### config.mk
export PLATFORM = ihp-sg13g2
export DESIGN_NAME = inst_fetch_unit
export DESIGN_NICKNAME = d
export VERILOG_FILES = /design/src/rtl/inst_fetch_unit.sv
export SDC_FILE = /design/constraint.sdc
export NUM_CORES = 1
export LEC_CHECK = 0
export ABC_AREA = 1
export BUFFER_PORTS_ARGS = -buffer_cell sg13g2_buf_2
export CAP_MARGIN = 5
export CORE_MARGIN = 24
export CORE_UTILIZATION = 35
export CTS_CLUSTER_SIZE = 4
export DETAILED_ROUTE_END_ITERATION = 12
export HOLD_SLACK_MARGIN = 0.03
export SYNTH_ARGS = -nofsm -noshare
export SYNTH_HDL_FRONTEND = slang
export SYNTH_SLANG_ARGS = --single-unit
### constraint.sdc
create_clock -name CLK -period 3.75 [get_ports CLK]
set_input_delay 0.5625 -clock CLK [delete_from_list [all_inputs] [get_ports CLK]]
set_output_delay 0.5625 -clock CLK [all_outputs]
set_load 0.05 [all_outputs]
### src/rtl/inst_fetch_unit.sv
// rtl/inst_fetch_unit.sv - program counter and instruction fetch over a req/ack memory handshake
module inst_fetch_unit #(
    parameter logic [63:0] RESET_PC = 64'h0,
    parameter int          AW       = 10,
    parameter int          TIMEOUT  = 16
) (
    input  logic          CLK,
    input  logic          Reset,
    input  logic [1:0]    PC_SEL,
    input  logic          PC_MUX,
    input  logic [63:0]   K,
    input  logic [63:0]   A_bus,
    input  logic          step,
    output logic          imem_req,
    output logic [AW-1:0] imem_addr,
    input  logic          imem_ack,
    input  logic [31:0]   imem_rdata,
    output logic [31:0]   Inst,
    output logic          Inst_valid,
    output logic [63:0]   PC,
    output logic          fetch_err
);

    localparam int CW = $clog2(TIMEOUT + 1);

    typedef enum logic [1:0] {
        S_FETCH = 2'd0,
        S_WAIT  = 2'd1,
        S_EXEC  = 2'd2
    } state_t;

    state_t        r_state;
    state_t        w_state_nx;
    logic [63:0]   r_pc;
    logic [63:0]   w_pc_nx;
    logic [31:0]   r_inst;
    logic [31:0]   w_inst_nx;
    logic          r_valid;
    logic          w_valid_nx;
    logic          r_req;
    logic          w_req_nx;
    logic          r_err;
    logic          w_err_nx;
    logic [CW-1:0] r_cnt;
    logic [CW-1:0] w_cnt_nx;

    logic [63:0]   w_pc_inc;
    logic [63:0]   w_pc_br;
    logic [63:0]   w_pc_jmp;
    logic          w_unused_bits;

    // K counts instruction words, so it is scaled to bytes before the add.
    assign w_pc_inc      = r_pc + 64'd4;
    assign w_pc_br       = r_pc + {K[61:0], 2'b00};
    assign w_pc_jmp      = {A_bus[63:2], 2'b00};
    assign w_unused_bits = ^{K[63:62], A_bus[1:0]};

    always_ff @(posedge CLK or negedge Reset) begin
        if (!Reset) begin
            r_state <= S_FETCH;
            r_pc    <= RESET_PC;
            r_inst  <= 32'h0;
            r_valid <= 1'b0;
            r_req   <= 1'b0;
            r_err   <= 1'b0;
            r_cnt   <= '0;
        end else begin
            r_state <= w_state_nx;
            r_pc    <= w_pc_nx;
            r_inst  <= w_inst_nx;
            r_valid <= w_valid_nx;
            r_req   <= w_req_nx;
            r_err   <= w_err_nx;
            r_cnt   <= w_cnt_nx;
        end
    end

    always_comb begin
        w_state_nx = r_state;
        w_pc_nx    = r_pc;
        w_inst_nx  = r_inst;
        w_valid_nx = r_valid;
        w_req_nx   = r_req;
        w_err_nx   = r_err;
        w_cnt_nx   = r_cnt;

        unique case (r_state)
            S_FETCH: begin
                w_req_nx   = 1'b1;
                w_cnt_nx   = '0;
                w_state_nx = S_WAIT;
            end
            S_WAIT: begin
                // An ack arriving on the last allowed cycle still wins over the timeout.
                if (imem_ack && r_req) begin
                    w_inst_nx  = imem_rdata;
                    w_valid_nx = 1'b1;
                    w_req_nx   = 1'b0;
                    w_cnt_nx   = '0;
                    w_state_nx = S_EXEC;
                end else if (r_cnt == CW'(TIMEOUT - 1)) begin
                    w_err_nx   = 1'b1;
                    w_req_nx   = 1'b0;
                    w_cnt_nx   = '0;
                    w_state_nx = S_FETCH;
                end else begin
                    w_cnt_nx   = r_cnt + CW'(1);
                end
            end
            S_EXEC: begin
                if (step) begin
                    unique case (PC_SEL)
                        2'b00: w_pc_nx = r_pc;
                        2'b01: w_pc_nx = w_pc_inc;
                        2'b10: w_pc_nx = PC_MUX ? w_pc_br : w_pc_inc;
                        2'b11: w_pc_nx = w_pc_jmp;
                        default: w_pc_nx = r_pc;
                    endcase
                    if (PC_SEL != 2'b00) begin
                        w_valid_nx = 1'b0;
                        w_state_nx = S_FETCH;
                    end
                end
            end
            default: begin
                w_req_nx   = 1'b0;
                w_state_nx = S_FETCH;
            end
        endcase
    end

    assign imem_req   = r_req;
    assign imem_addr  = r_pc[AW+1:2];
    assign Inst       = r_inst;
    assign Inst_valid = r_valid;
    assign PC         = r_pc;
    assign fetch_err  = r_err;

endmodule

# Word level (Yosys, flattened, before mapping)
# Cells that the tools add are included.
[op_classes]
mux = 17
multipliers = 0
bitwise = 3
eq_ne = 10
n_reduce_logical = 12
n_shift = 0
addsub = 3
n_div = 0
n_lt_le_gt_ge = 0
[op_table]
columns = ["op", "n"]
rows = [
  ["64-bit case mux with 3 select lines", 1],
  ["64-bit by 3-bit adder with 64-bit output (second input constant)", 1],
  ["64-bit adder", 1],
  ["64-bit two-way mux", 1],
  ["5-bit two-way mux", 2],
  ["5-bit case mux with 2 select lines", 1],
  ["3-bit AND reduction", 3],
  ["2-bit two-way mux", 4],
  ["2-bit == test (second input constant)", 3],
  ["2-bit inequality test (second input constant)", 3],
  ["2-bit case mux with 3 select lines", 1],
  ["2-bit nonzero test", 3],
  ["5-bit by 1-bit adder with 5-bit output (second input constant)", 1],
  ["5-bit by 4-bit == test with 1-bit output (second input constant)", 1],
  ["1-bit two-way mux", 5],
  ["2-bit by 1-bit == test with 1-bit output (second input constant)", 2],
  ["2-bit zero test", 2],
  ["2-bit AND reduction", 2],
  ["4-bit AND reduction", 1],
  ["3-bit inequality test (second input constant)", 1],
  ["1-bit NOT", 3],
  ["1-bit case mux with 3 select lines", 1],
  ["1-bit case mux with 2 select lines", 1],
  ["1-bit logical AND", 1],
]
[totals]
rom_bits = 0
output_inout_bits = 109
latch_bits = 0
mem_bits_rw = 0
mem_count = 0
in_bits = 167
regBits = 106

# Longest topological paths before layout
# Gate-level depths: netlist of the first run.
[logic_depth]
ltp_word = 4
ltp_mapped = 40
mapped_depth_nobuf = 39

# Worst setup path after synthesis of the first run
# Ideal clock, no wire load.
[synth_timing]
path_kind = "register to register"
startpoint = "register r_pc[2], in the netlist PC[2]"
endpoint = "register r_pc[63], in the netlist PC[63]"
stages_incl_launch_ff = 33
n_path_buf = 1
t_arrival_ns = 3.313
path_slack_ns = 0.313
setup_ns = 0.124
required_ns = 3.626
path_cell_list = "dfrbpq_1 -> buf_8 -> nand3_1 -> nor2_2 -> nand2_2 -> nor2_2 -> nand2_2 -> nor2_2 -> nand2_2 -> nor2_2 -> nand3_1 -> nor2_2 -> nand4_1 -> nand3b_1 -> nor3_1 -> nand4_1 -> nor2b_1 -> inv_1 -> nor2_2 -> inv_1 -> nor2_2 -> nand3b_1 -> nand2b_2 -> nor2_2 -> nand3_1 -> nor2_1 -> nand4_1 -> nor3_2 -> nand2_1 -> xor2_1 -> nor2_1 -> nor2b_1 -> a21oi_1"
[synth_between]
elab_chain_cells = 3
[synth_rtl]
columns = ["element", "line", "text"]
rows = [
  ["from (decl)", "34", "logic [63:0] r_pc;"],
  ["from (signal assigned)", "69", "r_pc <= w_pc_nx;"],
  ["64-bit by 3-bit adder with 64-bit output or 64-bit adder (tied branches)", "53, 54", ""],
  ["64-bit two-way mux", "115", "2'b10: w_pc_nx = PC_MUX ? w_pc_br : w_pc_inc;"],
  ["64-bit case mux with 3 select lines (*)", "112", "unique case (PC_SEL)"],
]
# Mark *: on every way between the ends. The rest lies on a longest branch, timed or not.
# A chain may end at the register's enable or synchronous reset.

# Worst setup path after layout of the first run
[layout_timing]
startpoint = "register r_pc[2], in the netlist PC[2]"
endpoint = "register r_pc[61], in the netlist PC[61]"
# Same word-level chain as after synthesis.

==> impl_metrics.tcl, run 1 <==
set metrics [dict create \
    status "finished, violations left" \
    violations "max-fanout violations" \
    worstMarginPinSlew_ns 0.6672 \
    yosysSeqAreaShare 0.3125 \
    vias_per_cell 5.887 \
    drive_gt1_frac 0.1964 \
    drc 0 \
    grt_max_degree 17 \
    io_pins 276 \
    rows 56 \
    cts_tree "built" \
    start_kind "register" \
    r2r-end "PC[61]" \
    core_mm2 0.04562 \
    cp_max_fo 4 \
    antenna_found_initial 0 \
    ys_ff_latch 104 \
    die_x_um 263.8 \
    ant_nets 0 \
    wl_per_cell_um 27.26 \
    fin_skew_ns 0.005681 \
    p_sw_frac 0.4310 \
    gp_congestion 0.5502 \
    critPathKind "register to register" \
    end_kind "register" \
    htreeDepth 4 \
    fp.dieH_um 263.8 \
    critPathTopFamily "simple AND/OR/NAND/NOR gates" \
    worstPathArrival_ns 3.87 \
    cts.sinks 104 \
    track_usage 0.08685 \
    leakage_nw 1663 \
    cp.required_ns 3.93 \
    ctsLongestPathBuffers 2 \
    r2r_cells 30 \
    crit_buf_inv 4 \
    fanout_violations 1 \
    rsz0062_at_grt "true" \
    first_pass_iters 5 \
    relSlewSlack 0.7339 \
    layout.nets 1907 \
    reg2reg_from "PC[2]" \
    p_int_w 0.003953 \
    grt_overflow_total 0 \
    drt_iter0_drc 679 \
    antennaDiodeCount 0 \
    power.density_mw_per_mm2 345.4 \
    min_path_type "register to register" \
    grt_pass1_wl_mm 69.54 \
    finalCriticalPeriod_ns 3.684 \
    min_to "r_cnt[4]" \
    hpwl_mm 40.00 \
    drv_slew 0 \
    wirelength_mm 47.60 \
    clk_latency_ns 0.30 \
    placedCellCount 1676 \
    fin_crit_sh 0.9823 \
    clkTransAtPathRegs_ns 0.03 \
    grt_pass1_vias 10250 \
    ys.warnings.count 1 \
    avgSynthCellArea_um2 11.85 \
    comb_power_share 0.493 \
    final_util 0.4411 \
    finalSetupViolCount 0 \
    drv_cap 0 \
    yosysUniqueCellTypes 32 \
    syn_to_final_growth_pct 23.44 \
    final_hold_viol_count 0 \
    clockRootBuffer "buf_8" \
    final_cell_count_no_fill 1746 \
    synth_area_mm2 0.01630 \
    cpPeakStageDelay_ns 0.24 \
    hold_depth 1 \
    cts_made_buffers 17 \
    syn_inst 1376 \
    routed-via-count 10278 \
    ctsHoldBuffers 0 \
    reg2reg_setup_slack_ns 0.07 \
    clockPowerShare 0.144 \
    pwr-share-seq 0.363 \
    worstHoldStart "r_cnt[4]" \
    ir_drop_v 0.004173 \
    slowest_stage "nand4_1" \
    hold_slack_ns 0.2789 \
    die_area_mm2 0.06961 \
    fmax_mhz 271.5 \
    p_sw_w 0.002996 \
    taps 0 \
    initial_core_util 0.3574 \
    numPortBuffers 269 \
]
worst register-to-register path, delay by kind of cell (launching register included):
family | cells | stage delay, ns
AOI/OAI and AO/OA | 1 | 0.06
buffers and inverters | 4 | 0.38
DFF | 1 | 0.18
and+or+nand+nor | 25 | 2.96
power groups by stage:
stage	clock [W]	sequential [W]	combinational [W]
detailed placement	0	0.00253	0.00340
CTS	0.00102	0.00252	0.00341
floorplan	0	0.00316	0.00179
global placement	0	0.00252	0.00336
global route	0.00106	0.00258	0.00375
finish	0.00100	0.00252	0.00343
worst max path at each step:
stage          start  endpoint  slack [ns]  depth (start not counted)
5_1_grt        PC[4]    PC[61]       -0.19                         30
6_report       PC[2]    PC[61]        0.07                         30
3_5_place_dp    K[0]    PC[63]       0.006                         40
3_3_place_gp   PC[2]    PC[61]        0.05                         28
2_1_floorplan  PC[2]    PC[63]        0.31                         32
4_1_cts        PC[2]    PC[61]       0.005                         28
cells in the final DEF (no fill, tap or decap), drive strengths merged:
| cell type | n |
|---|---|
| a21o | 25 |
| a21oi | 121 |
| a221oi | 49 |
| a22oi | 56 |
| and2 | 12 |
| buf | 426 |
| dfrbpq | 104 |
| inv | 202 |
| mux2 | 32 |
| nand2 | 233 |
| nand2b | 32 |
| nand3 | 49 |
| nand3b | 8 |
| nand4 | 12 |
| nor2 | 189 |
| nor2b | 45 |
| nor3 | 39 |
| nor4 | 3 |
| o21ai | 62 |
| tielo | 2 |
| xnor2 | 38 |
| xor2 | 7 |
state kept, by name, indices dropped and copies added (netlist names):
register,cells
r_state,2
r_cnt,5
Inst,32
imem_req,1
Inst_valid,1
PC,62
fetch_err,1
layout make-up:
class,count,area [um^2]
Fill cell,2991,25500
Multi-Input combinational cell,1012,9673
Sequential cell,104,5097
Timing Repair Buffer,409,3482
Inverter,194,1067
Clock buffer,17,749.3
Clock inverter,8,43.55
Tie cell,2,14.52
layer usage:
layer   up-vias  GRT usage  wire length (um)
Metal3      259     0.1423             21020
Metal2     4633     0.2084             24720
Metal1     5384          -                 -
Metal5        -          0                 0
Metal4        2   0.003491              1858
what timing repair did:
item / in CTS / in global routing
setup buffers: 0 / 45
gates resized for setup: 0 / 23
hold endpoints to repair: 0 / 0
setup endpoints to repair: 0 / 17
synthesized netlist by cell type:
| library cell | instances | area, um^2 |
|---|---|---|
| xnor2_1 | 38 | 551.6 |
| nand2b_2 | 1 | 14.52 |
| o21ai_1 | 62 | 562.5 |
| inv_4 | 1 | 10.89 |
| nand2_2 | 8 | 87.09 |
| nor4_2 | 1 | 21.77 |
| a21oi_2 | 1 | 14.52 |
| buf_8 | 3 | 70.76 |
| a21oi_1 | 120 | 1089 |
| nor3_2 | 7 | 114.3 |
| mux2_1 | 32 | 580.6 |
| dfrbpq_1 | 104 | 5095 |
| buf_1 | 60 | 435.5 |
| xor2_1 | 7 | 101.6 |
| nand3_1 | 49 | 444.5 |
| a221oi_1 | 49 | 711.2 |
| buf_2 | 1 | 9.072 |
| buf_4 | 1 | 14.52 |
| nand2_1 | 225 | 1633 |
| nand2b_1 | 31 | 281.2 |
| tielo | 1 | 7.258 |
| nor2_2 | 12 | 130.6 |
| nand3b_1 | 8 | 101.6 |
| and2_1 | 12 | 108.9 |
| nor3_1 | 32 | 290.3 |
| nor2b_1 | 45 | 408.2 |
| nor4_1 | 2 | 21.77 |
| inv_1 | 193 | 1051 |
| nor2_1 | 177 | 1285 |
| a22oi_1 | 56 | 607.5 |
| a21o_1 | 25 | 317.5 |
| nand4_1 | 12 | 130.6 |
through the flow:
stage | TNS, ns | instance area, um^2 | power [W] | worst slack, ns
floorplan | 0 | 16310 | 0.004948 | 0.3131
global placement | 0 | 18920 | 0.005877 | 0.05062
detailed placement | 0 | 18920 | 0.005929 | 0.005793
CTS | 0 | 19710 | 0.006956 | 0.004782
global route | -1.138 | 20130 | 0.007396 | -0.1904
finish | 0 | 20130 | 0.006950 | 0.06628
cells by family after synthesis:
logic type | count (synthesis) | synth area share
and+or+nand+nor | 622 | 0.3112
AOI/OAI and AO/OA | 313 | 0.2025
buffers and inverters | 259 | 0.09761
DFF | 104 | 0.3125
xor gates and xnor gates | 45 | 0.04007
muxes | 32 | 0.03562
other | 1 | 0.0004452
No activity file was read; power rests on OpenSTA's default activity.
==> run 2, diff against run 1 <==
BUFFER_PORTS_ARGS = not set   (was -buffer_cell sg13g2_buf_2)
DONT_BUFFER_PORTS = 1   (was not set)
==> run 2 against run 1 <==
  * The flow finishes with violations (max-fanout violations, negative setup slack)
  * Final cell count decreased by 14%
  * Critical path depth is 1 higher
  * Cell area down 11%
  * Utilization decreased by 5.0 points
  * Combinational power fell by 28%
  * Wire length decreased by 3.1%
  * Sequential share of layout area increased by 3.2 points
  * First-iteration DRC count shrank 24%
  * Sequential power is 24% higher
  * Largest power group is now sequential cells
==> impl_metrics.tcl, run 2 (synthesized netlist as in run 1, its figures left out) <==
set metrics [dict create \
    cp_max_fo 4 \
    fmax_mhz 265.9 \
    gp_congestion 0.5476 \
    reg2reg_from "PC[4]" \
    wirelength_mm 46.10 \
    worstHoldStart "r_cnt[4]" \
    clk_latency_ns 0.31 \
    clockRootBuffer "buf_8" \
    crit_top_cell "nor3_2" \
    status "finished, violations left" \
    slowest_stage "nand4_1" \
    die_area_mm2 0.06961 \
    drv_cap 0 \
    syn_to_final_growth_pct 9.526 \
    r2r_cells 31 \
    fanout_violations 1 \
    antennaDiodeCount 0 \
    taps 0 \
    grt_pass1_wl_mm 66.51 \
    start_kind "register" \
    drt_iter0_drc 515 \
    hpwl_mm 38.16 \
    layout.cells.most_common "nand2_1" \
    core_mm2 0.04562 \
    critPathKind "register to register" \
    initial_core_util 0.3574 \
    die_x_um 263.8 \
    io_pins 276 \
    htreeDepth 4 \
    power.density_mw_per_mm2 369.4 \
    crit_buf_inv 5 \
    ant_nets 0 \
    grt_max_degree 105 \
    p_sw_frac 0.4406 \
    finalSetupViolCount 1 \
    comb_power_share 0.373 \
    finalCriticalPeriod_ns 3.761 \
    r2r-end "PC[61]" \
    fin_crit_sh 1.003 \
    leakage_nw 1794 \
    p_total_w 0.006597 \
    antenna_found_initial 0 \
    rows 56 \
    hold_slack_ns 0.2781 \
    first_pass_iters 4 \
    largest_register_ffs 62 \
    p_int_w 0.003689 \
    layout.nets 1656 \
    reg2reg_setup_slack_ns -0.01 \
    drv_slew 0 \
    cts.sinks 104 \
    numPortBuffers 0 \
    p_sw_w 0.002907 \
    fp.dieH_um 263.8 \
    nFillCells 3001 \
    wl_per_cell_um 30.83 \
    grt_overflow_total 0 \
    final_hold_viol_count 0 \
    cts_made_buffers 17 \
    vias_per_cell 6.466 \
    routed-via-count 9667 \
    pwr-share-seq 0.474 \
    drive_gt1_frac 0.05217 \
    worstMarginPinSlew_ns 0.6100 \
    ir_drop_v 0.007876 \
    min_path_type "register to register" \
    critPathTopFamily "simple AND/OR/NAND/NOR gates" \
    relSlewSlack 0.7567 \
    final_cell_mix "225 x nand2_1, 197 x inv_1, 173 x nor2_1" \
    pre_cts_ws_ns -0.07795 \
    clockPowerShare 0.153 \
    ctsHoldBuffers 0 \
    clkTransAtPathRegs_ns 0.03 \
    end_kind "register" \
    cpPeakStageDelay_ns 0.20 \
    drc 0 \
    worstPathArrival_ns 3.94 \
    cp.required_ns 3.93 \
    ctsLongestPathBuffers 2 \
    track_usage 0.08450 \
    grt_pass1_vias 9218 \
    final_util 0.3914 \
    cts_tree "built" \
    fin_skew_ns 0.01539 \
    min_to "r_cnt[4]" \
    hold_depth 1 \
    violations "max-fanout violations, negative setup slack" \
    rsz0062_at_grt "true" \
    setup_slack_ns -0.01091 \
]
-- run 2: cell count changes in the layout (fill, tap and decap cells not counted), moves of 2 or more --
cell	previous run	this run
a21oi_2	1	4
nand2_1	220	225
buf_1	132	145
nand2_2	13	8
buf_8	1	3
buf_2	275	9
a21oi_1	120	117
-- run 2: area by class of cell --
| cell class | instances | area [um^2] | area share |
|---|---|---|---|
| inverter | 194 | 1069 | 0.05985 |
| clock inverter | 8 | 43.55 | 0.002439 |
| tie | 2 | 14.52 | 0.0008128 |
| clock buffer | 17 | 749.3 | 0.04196 |
| multi-input combinational | 1012 | 9674 | 0.5418 |
| sequential | 104 | 5097 | 0.2854 |
| timing repair buffer | 158 | 1210 | 0.06777 |
-- run 2: worst register-to-register path, delay by kind of cell (launching register included) --
kind	cells	stage delay [ns]
buf+inv	5	0.52
compound gates	1	0.06
simple gates	25	2.90
flops	1	0.18
-- run 2: power groups by stage --
stage	Sequential, W	Combinational, W	Clock [W]
2_1_floorplan	0.00316	0.00179	0
3_3_place_gp	0.00315	0.00237	0
3_5_place_dp	0.00316	0.00242	0
4_1_cts	0.00315	0.00243	0.00104
5_1_grt	0.00320	0.00275	0.00108
6_report	0.00313	0.00246	0.00101
-- run 2: what timing repair did --
action | in CTS | in global routing
pin swaps | 2 | 26
cloned | 0 | 0
resized for setup | 0 | 30
endpoints found under the setup margin | 4 | 19
setup buffers | 5 | 45
-- run 2: per-stage QoR --
step	cells	setup TNS [ns]	cell area (um^2)
finish	1495	-0.01091	17860
floorplan	1377	0	16310
global route	1495	-2.582	17860
CTS	1453	0	17420
detailed placement	1423	-0.2238	16590
global placement	1423	0	16590
-- run 2: worst max-delay path by stage --
stage	startpoint	end	slack, ns	depth (start not counted)
3_5_place_dp	PC[2]	PC[61]	-0.08	28
2_1_floorplan	PC[2]	PC[63]	0.31	32
6_report	PC[4]	PC[61]	-0.01	31
4_1_cts	PC[2]	PC[56]	0.01	33
5_1_grt	PC[3]	PC[61]	-0.25	31
3_3_place_gp	PC[2]	PC[56]	0.04	30
-- run 2: routing by layer --
layer | wire [um] | track usage | vias up
Metal1 | - | - | 4856
Metal2 | 23690 | 0.2062 | 4530
Metal3 | 20610 | 0.1370 | 281
Metal4 | 1802 | 0.001870 | 0
Metal5 | 0 | 0 | -
==> run 3, diff against run 2 <==
HOLD_SLACK_MARGIN = 0.08   (was 0.03)
PLACE_DENSITY_LB_ADDON = 0.2   (was not set)
SKIP_LAST_GASP = 1   (was not set)
==> run 3 against run 2 <==
  * Power is essentially flat
  * Sequential power is essentially flat
  * Worst setup slack gained 0.048 ns
  * Maximum frequency grew 1.3%
  * Largest cell class unchanged
  * The flow finishes with violations (max-fanout violations)
  * First-iteration DRC count grew 5.6%
  * Wire length shrank 0.64%
  * Global-route usage is essentially flat
==> impl_metrics.tcl, run 3 (synthesized netlist as in run 1, its figures left out) <==
set metrics [dict create \
    drv_slew 0 \
    vias_per_cell 6.376 \
    wirelength_mm 45.80 \
    cts.sinks 104 \
    core_mm2 0.04562 \
    grt_pass1_vias 9286 \
    taps 0 \
    track_usage 0.08418 \
    rows 56 \
    fanout_violations 1 \
    grt_pass1_wl_mm 66.39 \
    leakage_nw 1793 \
    antennaDiodeCount 0 \
    cp_max_fo 4 \
    end_kind "register" \
    clkTransAtPathRegs_ns 0.03 \
    drive_gt1_frac 0.04736 \
    grt_max_degree 105 \
    first_pass_iters 5 \
    hold_depth 1 \
    cp.required_ns 3.93 \
    relSlewSlack 0.7724 \
    drv_cap 0 \
    fmax_mhz 269.3 \
    htreeDepth 4 \
    cts_tree "built" \
    antenna_found_initial 0 \
    initial_core_util 0.3574 \
    clk_latency_ns 0.30 \
    die_area_mm2 0.06961 \
    routed-via-count 9424 \
    die_x_um 263.8 \
    layout.nets 1639 \
    final_hold_viol_count 0 \
    p_total_w 0.006601 \
    hpwl_mm 37.91 \
    violations "max-fanout violations" \
    fp.dieH_um 263.8 \
    power.density_mw_per_mm2 373.3 \
    final_cell_count_no_fill 1478 \
    min_path_type "register to register" \
    ir_drop_v 0.006775 \
    numPortBuffers 0 \
    cpPeakStageDelay_ns 0.20 \
    fin_crit_sh 0.9902 \
    drc 0 \
    rsz0062_at_grt "true" \
    status "finished, violations left" \
    worstMarginPinSlew_ns 0.5706 \
    placedCellCount 1423 \
    grt_overflow_total 0 \
    cts_made_buffers 17 \
    finalCriticalPeriod_ns 3.713 \
    gp_congestion 0.5399 \
    finalSetupViolCount 0 \
    critPathKind "register to register" \
    clockRootBuffer "buf_8" \
    wl_per_cell_um 30.99 \
    start_kind "register" \
    r2r_cells 31 \
    io_pins 276 \
    ctsLongestPathBuffers 2 \
    crit_top_cell "nor3_2" \
    syn_to_final_growth_pct 8.457 \
    slowest_stage "nand4_1" \
    final_cell_mix "223 x nand2_1, 198 x inv_1, 172 x nor2_1" \
    worstPathArrival_ns 3.89 \
    ant_nets 0 \
    fin_skew_ns 0.01041 \
    drt_iter0_drc 544 \
    layout.cells.most_common "nand2_1" \
    largest_register_ffs 62 \
]
==> run 3: per-stage QoR <==
step           instance area (um^2)  setup TNS, ns  hold WS, ns  utilization  setup WS, ns
6_report                      17680              0       0.2778       0.3876       0.03662
4_1_cts                       17380              0       0.2793       0.3810       0.01714
3_5_place_dp                  16590              0       0.2703       0.3636      0.005943
3_3_place_gp                  16590              0       0.2673       0.3636       0.08584
2_1_floorplan                 16310              0       0.2565            -        0.3131
5_1_grt                       17680        -0.9416       0.2845       0.3876       -0.1666
==> run 3: area by class of cell <==
cell class                 count  area [um^2]
clock buffer                  17        749.3
clock inverter                 8        43.55
fill                        3065        27940
inverter                     194         1067
multi-input combinational   1012         9662
sequential                   104         5097
tie                            2        14.52
timing repair buffer         141         1051
==> run 3: path summary, 6_finish.rpt <==
check | startpoint | end | slack, ns
setup / recovery | PC[4] | PC[57] | 0.04
max in group asynchronous | Reset | PC[45] | 3.29
hold reg to reg | r_cnt[4] | r_cnt[4] | 0.28
hold / removal | r_cnt[4] | r_cnt[4] | 0.28
min in group asynchronous | Reset | Inst[11] | 0.37
setup reg to reg | PC[4] | PC[57] | 0.04
==> run 3: repair_timing <==
action / 4_1_cts / 5_1_grt
setup buffers: 0 / 30
hold buffers: 0 / 0
setup endpoints to repair: 0 / 18
resized for setup: 0 / 20
==> run 3: routing by layer <==
layer / share of wire / GRT usage / routed length, um / vias up
Metal5: 0.000022 / 0 / 1 / -
Metal4: 0.022 / 0.0004988 / 992 / 2
Metal3: 0.46 / 0.1387 / 20900 / 158
Metal2: 0.52 / 0.2041 / 23910 / 4431
Metal1: - / - / - / 4833
==> run 3: where the power goes <==
part | total, W | switching (W) | internal, W
Clock | 0.00101 | 0.000360 | 0.000645
Combinational | 0.00247 | 0.00158 | 0.000885
Sequential | 0.00312 | 0.000963 | 0.00216
Total | 0.00660 | 0.00291 | 0.00369
==> run 3: worst max-delay path, delay by kind of cell, from the launching register on <==
family                 cells  cell delay (ns)
AOI/OAI and AO/OA          2             0.12
buffers and inverters      6             0.65
and+or+nand+nor           23             2.68
DFF                        1             0.18
